**src/rtl/multi_freq_div_pkg.sv**
```systemverilog
// Shared constants, types and helpers for the multi-channel clock divider.
package multi_freq_div_pkg;

    localparam int unsigned DEF_CNT_W    = 12;
    localparam int unsigned DEF_HALF_CYC = 6;

    typedef logic [DEF_CNT_W-1:0] half_t;

    // A half-period of zero would never reach a boundary; treat it as one.
    function automatic logic [31:0] clamp_half(input logic [31:0] v);
        return (v == '0) ? 32'd1 : v;
    endfunction

endpackage

```
**src/rtl/multi_freq_div_ch.sv**
```systemverilog
// One divider channel: half-period counter, active/shadow half-period, toggle and tick.
module freq_div_ch #(
    parameter int unsigned CNT_W    = 12,
    parameter int unsigned DEF_HALF = 6
) (
    input  logic             clk,
    input  logic             rst_n,
    input  logic             en_i,
    input  logic             we_i,
    input  logic [CNT_W-1:0] half_i,
    input  logic             sync_clr_i,
    output logic             pending_o,
    output logic             clk_div_o,
    output logic             tick_o
);

    localparam logic [CNT_W-1:0] ONE     = CNT_W'(1);
    localparam logic [CNT_W-1:0] HALF_RS = CNT_W'(DEF_HALF);

    logic [CNT_W-1:0] count_q, count_d;
    logic [CNT_W-1:0] active_q, active_d;
    logic [CNT_W-1:0] shadow_q, shadow_d;
    logic             pending_q, pending_d;
    logic             div_q, div_d;
    logic             tick_q, tick_d;
    logic             toggle;

    always_comb begin
        toggle    = en_i && (count_q == active_q - ONE);
        count_d   = count_q;
        active_d  = active_q;
        shadow_d  = shadow_q;
        pending_d = pending_q;
        div_d     = div_q;
        tick_d    = 1'b0;
        if (sync_clr_i) begin
            count_d = '0;
            div_d   = 1'b0;
            if (pending_q) begin
                active_d  = shadow_q;
                pending_d = 1'b0;
            end
        end else if (toggle) begin
            count_d = '0;
            div_d   = ~div_q;
            tick_d  = ~div_q;
            if (pending_q) begin
                active_d  = shadow_q;
                pending_d = 1'b0;
            end
        end else if (en_i) begin
            count_d = count_q + ONE;
        end
        // A write on a boundary edge lands after the swap, so it waits for the next one.
        if (we_i) begin
            shadow_d  = half_i;
            pending_d = 1'b1;
        end
    end

    always_ff @(posedge clk or negedge rst_n) begin
        if (!rst_n) begin
            count_q   <= '0;
            active_q  <= HALF_RS;
            shadow_q  <= HALF_RS;
            pending_q <= 1'b0;
            div_q     <= 1'b0;
            tick_q    <= 1'b0;
        end else begin
            count_q   <= count_d;
            active_q  <= active_d;
            shadow_q  <= shadow_d;
            pending_q <= pending_d;
            div_q     <= div_d;
            tick_q    <= tick_d;
        end
    end

    assign pending_o = pending_q;
    assign clk_div_o = div_q;
    assign tick_o    = tick_q;

endmodule

```
**src/rtl/multi_freq_div.sv**
```systemverilog
// Multi-channel programmable clock divider top: config decode and channel array.
// Optional CLK_DIV_SYNC_EN adds a sync_clr input that phase-aligns all channels.
module multi_freq_div
    import multi_freq_div_pkg::*;
#(
    parameter int unsigned NUM_CH   = 2,
    parameter int unsigned CNT_W    = DEF_CNT_W,
    parameter int unsigned DEF_HALF = DEF_HALF_CYC,
    localparam int unsigned CH_W    = (NUM_CH > 1) ? $clog2(NUM_CH) : 1
) (
    input  logic              clk,
    input  logic              rst_n,
`ifdef CLK_DIV_SYNC_EN
    input  logic              sync_clr,
`endif
    input  logic [NUM_CH-1:0] en,
    input  logic              cfg_we,
    input  logic [CH_W-1:0]   cfg_ch,
    input  logic [CNT_W-1:0]  cfg_half,
    output logic [NUM_CH-1:0] cfg_pending,
    output logic [NUM_CH-1:0] clk_div,
    output logic [NUM_CH-1:0] tick
);

    logic [CNT_W-1:0]  half_cl;
    logic [NUM_CH-1:0] we_ch;
    logic              sync_int;

    assign half_cl = CNT_W'(clamp_half(32'(cfg_half)));

`ifdef CLK_DIV_SYNC_EN
    assign sync_int = sync_clr;
`else
    assign sync_int = 1'b0;
`endif

    for (genvar i = 0; i < int'(NUM_CH); i++) begin : g_ch
        // Out-of-range channel numbers match no channel and are dropped here.
        assign we_ch[i] = cfg_we && (32'(cfg_ch) == i);

        freq_div_ch #(
            .CNT_W   (CNT_W),
            .DEF_HALF(DEF_HALF)
        ) u_ch (
            .clk       (clk),
            .rst_n     (rst_n),
            .en_i      (en[i]),
            .we_i      (we_ch[i]),
            .half_i    (half_cl),
            .sync_clr_i(sync_int),
            .pending_o (cfg_pending[i]),
            .clk_div_o (clk_div[i]),
            .tick_o    (tick[i])
        );
    end

endmodule

```
**config.mk**
```make
export PLATFORM = ihp-sg13g2
export DESIGN_NAME = multi_freq_div
export DESIGN_NICKNAME = d
export VERILOG_FILES = /design/src/rtl/multi_freq_div_pkg.sv /design/src/rtl/multi_freq_div_ch.sv /design/src/rtl/multi_freq_div.sv
export SDC_FILE = /design/constraint.sdc
export NUM_CORES = 1
export LEC_CHECK = 0
export BUFFER_PORTS_ARGS = -buffer_cell sg13g2_buf_2
export CORE_ASPECT_RATIO = 0.75
export CORE_MARGIN = 20
export CORE_UTILIZATION = 46
export DETAILED_ROUTE_END_ITERATION = 8
export SYNTH_ARGS = -nofsm -noshare
export SYNTH_HDL_FRONTEND = slang
export SYNTH_HIERARCHICAL = 1
export SYNTH_SLANG_ARGS = --single-unit
```
**constraint.sdc**
```tcl
create_clock -name clk -period 1.7 [get_ports clk]
set_input_delay 0.34 -clock clk [delete_from_list [all_inputs] [get_ports clk]]
set_output_delay 0.34 -clock clk [all_outputs]
set_load 0.02 [all_outputs]
```
==> results.cfg, run 1 <==
[worst_setup_path]
critPathMostFrequentCell = nor4_2
critical_path_class = register to register
worstPathArrival_ns = 1.89
worstSetupStartpointType = register
crit_family = simple AND/OR/NAND/NOR gates
cpMaxStageDelayCell = dfrbpq_1
crit_chain = buf_8 -> or2_1 -> nor4_2 -> xnor2_1 -> a221oi_1 -> nor4_2 -> buf_2 -> o21ai_1 -> buf_4 -> mux2_1
critPathMaxStageDelay_ns = 0.19
reg2reg_depth = 10
rrSetupSlack_ns = -0.02
cp-end-kind = register
crit_fanout = 6
critPathBufInv = 3
rr_startpoint = g_ch[0].u_ch/active_q[4]
rr_endpoint = g_ch[0].u_ch/active_q[6]
required_ns = 1.87

[pwr]
power_mw = 5.64
p_leak_nw = 441
ir_drop_mv = 9.88
p_per_area_mw_per_mm2 = 655

[die]
io_pins = 24
die_w_um = 184
rows = 27
tap_cells = 0
die-area_mm2 = 0.0273
start_util = 0.489
coreArea_mm2 = 0.0146
die-height_um = 148

[min_path]
min_path_cells = 2
hp-class = primary input to register
worstHoldEndpoint = g_ch[0].u_ch/shadow_q[2]
worstHoldStart = cfg_half[2]

[routing]
wl_per_cell_um = 25.5
first_pass_iters = 4
wl_metal3_um = 5940
drc = 0
vias = 2765
dr_wl_metal4_um = 96
post_drt_via_cell_ratio = 6.04
drtIter0Drc = 135
metal2_length_um = 5660
final_antenna_net_count = 0
wl_um = 11700

[global_route]
grt_usage = 0.0607
grt_pass1_vias = 3012
grt_max_degree = 17
antenna_found_initial = 0
grt-ovfl-total = 0
grt_first_pass_wirelength_um = 18500

[sta]
skew_ns = 0.0114
slew_headroom = 0.860
tns_ns = -0.124
fanout_violations = 1
period_minus_slack_ns = 1.72
slew_viol_final = 0
worstMarginPinSlew_ns = 0.351
max_freq_mhz = 581
rsz0062_at_grt = true
setup_slack_ns = -0.0215
layout_worst_path_cycle_share = 1.01
finalSetupViolCount = 12
hold_viol = 0

[cts]
cts_tree = done
cts_num_sinks = 78
clk_latency_ns = 0.30
cts.clk_slew.worst_paths_ns = 0.03
clk_path_buf_depth = 2
cts_made_buffers = 17
root_buffer = buf_8
cts.htree.levels = 4
hold_buffers = 0

[cells_and_area]
nNetsFinal = 476
layout_commonest_cell = dfrbpq_1
area.growth.synth_to_final_pct = 20.3
finalNonFillerCells = 458
layout_common_cells = 77 x dfrbpq_1, 56 x mux2_1, 39 x nor2_1
drive_gt1_frac = 0.146
fill_cells = 725
final_area_mm2 = 0.00861
antennaDiodeCount = 0

[synthesis]
postSynthAreaPerCell_um2 = 19.8
yosysSeqAreaShare = 0.534
synthCells = 362
ys_top_cells_by_area = dfrbpq_1 53%, mux2_1 14%, xnor2_1 4.9%, nor2_1 4.1%, xor2_1 4.1%
synth-seq-cells = 78
syn-cell-area_mm2 = 0.00716
yosys_warnings = 5
yosys.cell_types.count = 25
synth_top_area_cell = dfrbpq_1
synth.top_cell.area_share = 0.534

[place]
gp_congestion = 0.477
hpwl_um = 9080
placed_cell_area_mm2 = 0.00771
placedCellCount = 432
port_buffers = 23
post-place-ws_ns = -0.00761

[run_status]
status = complete, but fails checks
violations = max-fanout violations, negative setup slack

[run]
max_cap_viol_count = 0
## stage by stage
| stage | hold slack (ns) | util |
|---|---|---|
| floorplan | 0.268 | - |
| global placement | 0.282 | 0.526 |
| detailed placement | 0.285 | 0.526 |
| CTS | 0.212 | 0.580 |
| global route | 0.215 | 0.588 |
| finish | 0.227 | 0.588 |
## flip-flops by register name, indices dropped and copies added (netlist names)
register	flops
g_ch.u_ch/tick_o	2
g_ch.u_ch/clk_div_o	2
g_ch.u_ch/shadow_q	24
g_ch.u_ch/pending_o	2
g_ch.u_ch/count_q	24
g_ch.u_ch/active_q	24
## worst max-delay path by stage
stage	from	to	slack, ns	cells past startpoint
after global placement	g_ch[0].u_ch/active_q[3]	g_ch[0].u_ch/active_q[10]	0.02	9
after detailed placement	g_ch[0].u_ch/active_q[4]	g_ch[0].u_ch/active_q[6]	-0.008	9
after global routing	g_ch[0].u_ch/active_q[4]	g_ch[0].u_ch/active_q[1]	-0.15	10
final	g_ch[0].u_ch/active_q[4]	g_ch[0].u_ch/active_q[6]	-0.02	10
after floorplan	g_ch[0].u_ch/active_q[2]	g_ch[0].u_ch/active_q[2]	0.17	8
after CTS	g_ch[0].u_ch/active_q[0]	g_ch[0].u_ch/active_q[6]	0.001	10
## timing repair
item / CTS / global route
pin swaps: 2 / 5
setup endpoints to repair: 8 / 38
setup buffers: 4 / 4
gates resized for setup: 0 / 18
## Yosys cell counts
cell type,count
nor4_2,6
nand2b_1,9
nor3_1,11
or3_1,4
buf_4,2
and2_1,5
a221oi_1,4
mux2_1,56
nand2b_2,2
nand2_1,20
dfrbpq_1,78
tielo,1
a21o_1,2
nor2_1,40
nand3_1,13
nor2b_1,11
nand4_1,8
nor4_1,8
o21ai_1,12
xor2_1,20
buf_1,4
inv_1,10
xnor2_1,24
a21oi_1,2
or2_1,10
## area by class of cell
class	count	area [µm²]	share of cell area
repair buffers	72	622	0.0723
multi-input cells	267	3270	0.379
clock inverters	2	10.9	0.00126
clock buffers	17	749	0.0870
tie cells	12	87.1	0.0101
inverters	10	54.4	0.00632
flip-flops and latches	78	3820	0.444
## metal layers
| metal | track usage | part of all wire | vias up |
|---|---|---|---|
| Metal1 | - | - | 1501 |
| Metal2 | 0.129 | 0.48 | 1237 |
| Metal3 | 0.115 | 0.51 | 27 |
| Metal4 | 0 | 0.0082 | 0 |
| Metal5 | 0 | 0 | - |
## kinds of logic after synthesis
group | share of synthesized area
buffers and inverters | 0.0157
XOR/XNOR | 0.0892
flip-flops | 0.534
AO/OA/AOI/OAI | 0.0294
AND/OR/NAND/NOR | 0.189
other | 0.00101
multiplexers | 0.142
## where the power goes
group	switching, mW	internal (mW)	total (mW)
sequential	0.119	2.80	2.92
combinational	0.340	0.395	0.735
clock	0.582	1.41	1.99
total	1.04	4.60	5.64
No activity file was read; power rests on OpenSTA's default activity.
==> run 2: changes to the inputs <==
Settings changed: PLACE_DENSITY_LB_ADDON set to 0.05.
Clock period 1.7 ns to 2.1 ns, I/O delays scaled along.
==> run 2 against run 1 <==
Effect of this change: the flow finishes with violations (max-fanout violations); register-to-register slack better by 0.29 ns; combinational power is 32% lower; first-iteration DRC count is 22% lower; critical path depth is 2 lower; setup slack better by 0.29 ns; sequential cell count stayed put; clock-buffer cell count stayed put; clock skew is 0.0074 ns lower.
==> results.cfg, run 2 (synthesized netlist as in run 1, its figures left out) <==
[sta]
setup_slack_ns = 0.266
skew_ns = 0.00400
rsz0062_at_grt = false
slew_headroom = 0.838
layout_worst_path_cycle_share = 0.873
hold_viol = 0
worstMarginPinSlew_ns = 0.407
slew_viol_final = 0
period_minus_slack_ns = 1.83
finalSetupViolCount = 0
max_freq_mhz = 545
fanout_violations = 1
tns_ns = 0

[place]
port_buffers = 23
gp_congestion = 0.490
hpwl_um = 8840
post-place-ws_ns = 0.271
placedCellCount = 412

[pwr]
p_leak_nw = 456
power_mw = 4.52
ir_drop_mv = 4.49
p_per_area_mw_per_mm2 = 543

[run_status]
status = complete, but fails checks
violations = max-fanout violations

[min_path]
hp-class = register to register

[cts]
cts.clk_slew.worst_paths_ns = 0.03
cts_tree = done
hold_buffers = 0
cts_made_buffers = 17
root_buffer = buf_8
clk_latency_ns = 0.29
cts.htree.levels = 4
clk_path_buf_depth = 2
cts_num_sinks = 78
postCtsSetupBuffers = 0
cts_resized = 0

[die]
io_pins = 24
die-height_um = 148
coreArea_mm2 = 0.0146
start_util = 0.489
rows = 27
die-area_mm2 = 0.0273
tap_cells = 0
die_w_um = 184

[cells_and_area]
drive_gt1_frac = 0.111
nNetsFinal = 449
finalNonFillerCells = 431
antennaDiodeCount = 0
fin_util = 0.567
area.growth.synth_to_final_pct = 16.1
reg_top3 = g_ch.u_ch/active_q x24, g_ch.u_ch/count_q x24, g_ch.u_ch/shadow_q x24
layout_commonest_cell = dfrbpq_1
layout_common_cells = 78 x dfrbpq_1, 56 x mux2_1, 40 x nor2_1

[global_route]
grt_first_pass_wirelength_um = 18700
grt_max_degree = 17
grt-ovfl-total = 0
grt_usage = 0.0608
antenna_found_initial = 0
grt_pass1_vias = 2983

[routing]
first_pass_iters = 4
wl_per_cell_um = 26.6
post_drt_via_cell_ratio = 6.23
wl_um = 11400
drc = 0
drtIter0Drc = 105
vias = 2683
final_antenna_net_count = 0

[worst_setup_path]
crit_chain = nand2b_1 -> nor4_2 -> xnor2_1 -> a221oi_1 -> nor4_2 -> o21ai_1 -> buf_1 -> mux2_1
cp-end-kind = register
critical_path_class = register to register
worstSetupStartpointType = register
cpMaxStageDelayCell = nor4_2
required_ns = 2.27
worstPathArrival_ns = 2.00
crit_fanout = 8
critPathMostFrequentCell = nor4_2
critPathMaxStageDelay_ns = 0.29

[run]
max_cap_viol_count = 0
run 2: cell types whose count changed in the layout (fill, tap and decap cells not counted), sizes merged:
cell,delta
buf,-27
run 2: through the flow:
| step | cell area, µm² | hold slack [ns] |
|---|---|---|
| 6_report | 8310 | 0.291 |
| 5_1_grt | 8310 | 0.295 |
| 4_1_cts | 8310 | 0.293 |
| 3_5_place_dp | 7550 | 0.284 |
| 3_3_place_gp | 7550 | 0.282 |
| 2_1_floorplan | 7240 | 0.268 |
run 2: worst paths after layout:
path | start | endpoint | slack [ns] | cells after the start
max | g_ch[0].u_ch/active_q[2] | g_ch[0].u_ch/active_q[6] | 0.27 | 8
min | g_ch[1].u_ch/shadow_q[1] | g_ch[1].u_ch/shadow_q[1] | 0.29 | 2
max reg2reg | g_ch[0].u_ch/active_q[2] | g_ch[0].u_ch/active_q[6] | 0.27 | 8
min reg2reg | g_ch[1].u_ch/shadow_q[1] | g_ch[1].u_ch/shadow_q[1] | 0.29 | 2
max in group asynchronous | rst_n | g_ch[0].u_ch/count_q[6] | 1.20 | 3
min in group asynchronous | rst_n | g_ch[1].u_ch/count_q[2] | 0.38 | 1
run 2: worst max-delay path, delay by kind of cell, from the launching register on:
family | cells | cell delay, ns
buffers and inverters | 1 | 0.20
AO/OA/AOI/OAI | 2 | 0.25
flip-flops | 1 | 0.23
multiplexers | 1 | 0.17
AND/OR/NAND/NOR | 3 | 0.71
XOR/XNOR | 1 | 0.16
run 2: layer usage:
| metal | routed length (µm) | track usage | vias up |
|---|---|---|---|
| Metal1 | - | - | 1444 |
| Metal2 | 5090 | 0.124 | 1219 |
| Metal3 | 6290 | 0.119 | 20 |
| Metal4 | 70 | 0 | 0 |
| Metal5 | 0 | 0 | - |
run 2: area by class of cell:
cell class,count,area (µm²)
Fill cell,740,6340
Sequential cell,78,3820
Multi-Input combinational cell,267,3220
Clock buffer,17,749
Timing Repair Buffer,45,368
Tie cell,12,87.1
Inverter,10,54.4
Clock inverter,2,10.9
run 2: where the power goes:
group / switching, mW / total, mW / internal [mW]
registers: 0.125 / 2.39 / 2.26
clock network: 0.487 / 1.63 / 1.14
logic: 0.222 / 0.498 / 0.276
==> run 3: changes to the inputs <==
Settings changed: PLACE_DENSITY_LB_ADDON 0.05 to 0.15.
==> run 3 against run 2 <==
Effect of this change: the flow still finishes with violations (max-fanout violations); sequential power barely moved; clock power barely moved; critical path depth did not move; fmax fell by 3.6%; setup slack got worse by 0.068 ns; utilization barely moved; clock skew rose by 0.0068 ns; non-clock buffer count did not move; critical path type unchanged; largest cell class unchanged.
==> results.cfg, run 3 (synthesized netlist as in run 1, its figures left out) <==
[cells_and_area]
nNetsFinal = 449
antennaDiodeCount = 0
area.growth.synth_to_final_pct = 16.1
layout_commonest_cell = dfrbpq_1
layout_common_cells = 78 x dfrbpq_1, 56 x mux2_1, 40 x nor2_1
reg_top3 = g_ch.u_ch/active_q x24, g_ch.u_ch/count_q x24, g_ch.u_ch/shadow_q x24
final_area_mm2 = 0.00832
drive_gt1_frac = 0.118

[routing]
final_antenna_net_count = 0
wl_per_cell_um = 25.7
drc = 0
post_drt_via_cell_ratio = 6.01
vias = 2590
wl_metal3_um = 5930
first_pass_iters = 4
metal2_length_um = 5070
wl_um = 11100
routed.top_layer = Metal5
dr_wl_metal4_um = 79
drtIter0Drc = 131

[run_status]
status = complete, but fails checks
violations = max-fanout violations

[sta]
fanout_violations = 1
max_freq_mhz = 526
worstMarginPinSlew_ns = 0.358
rsz0062_at_grt = false
slew_viol_final = 0
skew_ns = 0.0108
hold_ws_ns = 0.291
period_minus_slack_ns = 1.90
setup_slack_ns = 0.199
tns_ns = 0
finalSetupViolCount = 0
slew_headroom = 0.857
hold_viol = 0
layout_worst_path_cycle_share = 0.905

[worst_setup_path]
critical_path_class = register to register
rr_endpoint = g_ch[1].u_ch/active_q[6]
critPathMostFrequentCell = nor4_2
crit_end = g_ch[1].u_ch/active_q[6]
cpMaxStageDelayCell = nor4_2
reg2reg_depth = 8
critPathBufInv = 1
rrSetupSlack_ns = 0.20
critPathLaunch = g_ch[1].u_ch/active_q[2]
worstPathArrival_ns = 2.08
required_ns = 2.27
cp-end-kind = register
crit_chain = nand2b_1 -> nor4_2 -> xnor2_1 -> a221oi_1 -> nor4_2 -> o21ai_1 -> buf_2 -> mux2_1
crit_fanout = 8
cp.depth = 8
rr_startpoint = g_ch[1].u_ch/active_q[2]
worstSetupStartpointType = register
critPathMaxStageDelay_ns = 0.28
crit_family = simple AND/OR/NAND/NOR gates

[die]
io_pins = 24
die-area_mm2 = 0.0273
tap_cells = 0
start_util = 0.489
die-height_um = 148
die_w_um = 184
rows = 27
coreArea_mm2 = 0.0146

[min_path]
worstHoldStart = g_ch[0].u_ch/shadow_q[2]
hp-class = register to register
min_path_cells = 2

[global_route]
grt_pass1_vias = 2873
grt_max_degree = 17
grt_first_pass_wirelength_um = 18000
grt-ovfl-total = 0
grt_usage = 0.0592
antenna_found_initial = 0

[place]
gp_congestion = 0.487
placed_cell_area_mm2 = 0.00754
post-place-ws_ns = 0.120
port_buffers = 23
hpwl_um = 8610

[cts]
cts_made_buffers = 17
cts.clk_slew.worst_paths_ns = 0.03
cts_resized = 0
clk_path_buf_depth = 2
cts_num_sinks = 78
root_buffer = buf_8
hold_buffers = 0
clk_latency_ns = 0.30
cts.htree.levels = 4
cts_tree = done

[pwr]
p_leak_nw = 454
ir_drop_mv = 5.92
p_per_area_mw_per_mm2 = 540

[run]
max_cap_viol_count = 0
run 3: per-layer routing:
metal / track usage / up-vias
Metal4: 0 / 4
Metal1: - / 1440
Metal2: 0.121 / 1124
Metal3: 0.116 / 22
Metal5: 0 / -
run 3: power by group:
group,switching [mW],internal (mW),total [mW]
clock network,0.469,1.14,1.61
logic,0.218,0.277,0.495
registers,0.121,2.26,2.39
total,0.808,3.68,4.49
run 3: timing repair:
action / CTS / global route
endpoints found under the hold margin: 0 / 0
setup buffers: 0 / 3
endpoints found under the setup margin: 0 / 8
run 3: worst register-to-register path, stage delays in order, from the launching register on:
cell      delay (ns)
dfrbpq_1        0.23
nand2b_1        0.17
nor4_2          0.24
xnor2_1         0.16
a221oi_1        0.12
nor4_2          0.28
o21ai_1         0.22
buf_2           0.19
mux2_1          0.16
run 3: cell type report:
cell class,instances,area (µm²)
clock buffer,17,749
clock inverter,2,10.9
fill,746,6330
inverter,10,54.4
multi-input combinational,267,3220
sequential,78,3820
tie,12,87.1
timing repair buffer,45,374
run 3: per-stage QoR:
step                      power (mW)   util  std cells
after global routing            4.66  0.568        431
after detailed placement        2.89  0.514        409
after floorplan                 2.75      -        373
after global placement          2.88  0.514        409
after CTS                       4.52  0.566        428
final                           4.49  0.568        431
run 3: worst min-delay path by stage:
| stage | slack [ns] | end |
|---|---|---|
| floorplan | 0.27 | g_ch[0].u_ch/shadow_q[1] |
| global placement | 0.28 | g_ch[0].u_ch/shadow_q[1] |
| detailed placement | 0.28 | g_ch[0].u_ch/shadow_q[2] |
| CTS | 0.29 | g_ch[0].u_ch/shadow_q[2] |
| global route | 0.29 | g_ch[1].u_ch/shadow_q[2] |
| finish | 0.29 | g_ch[0].u_ch/shadow_q[2] |
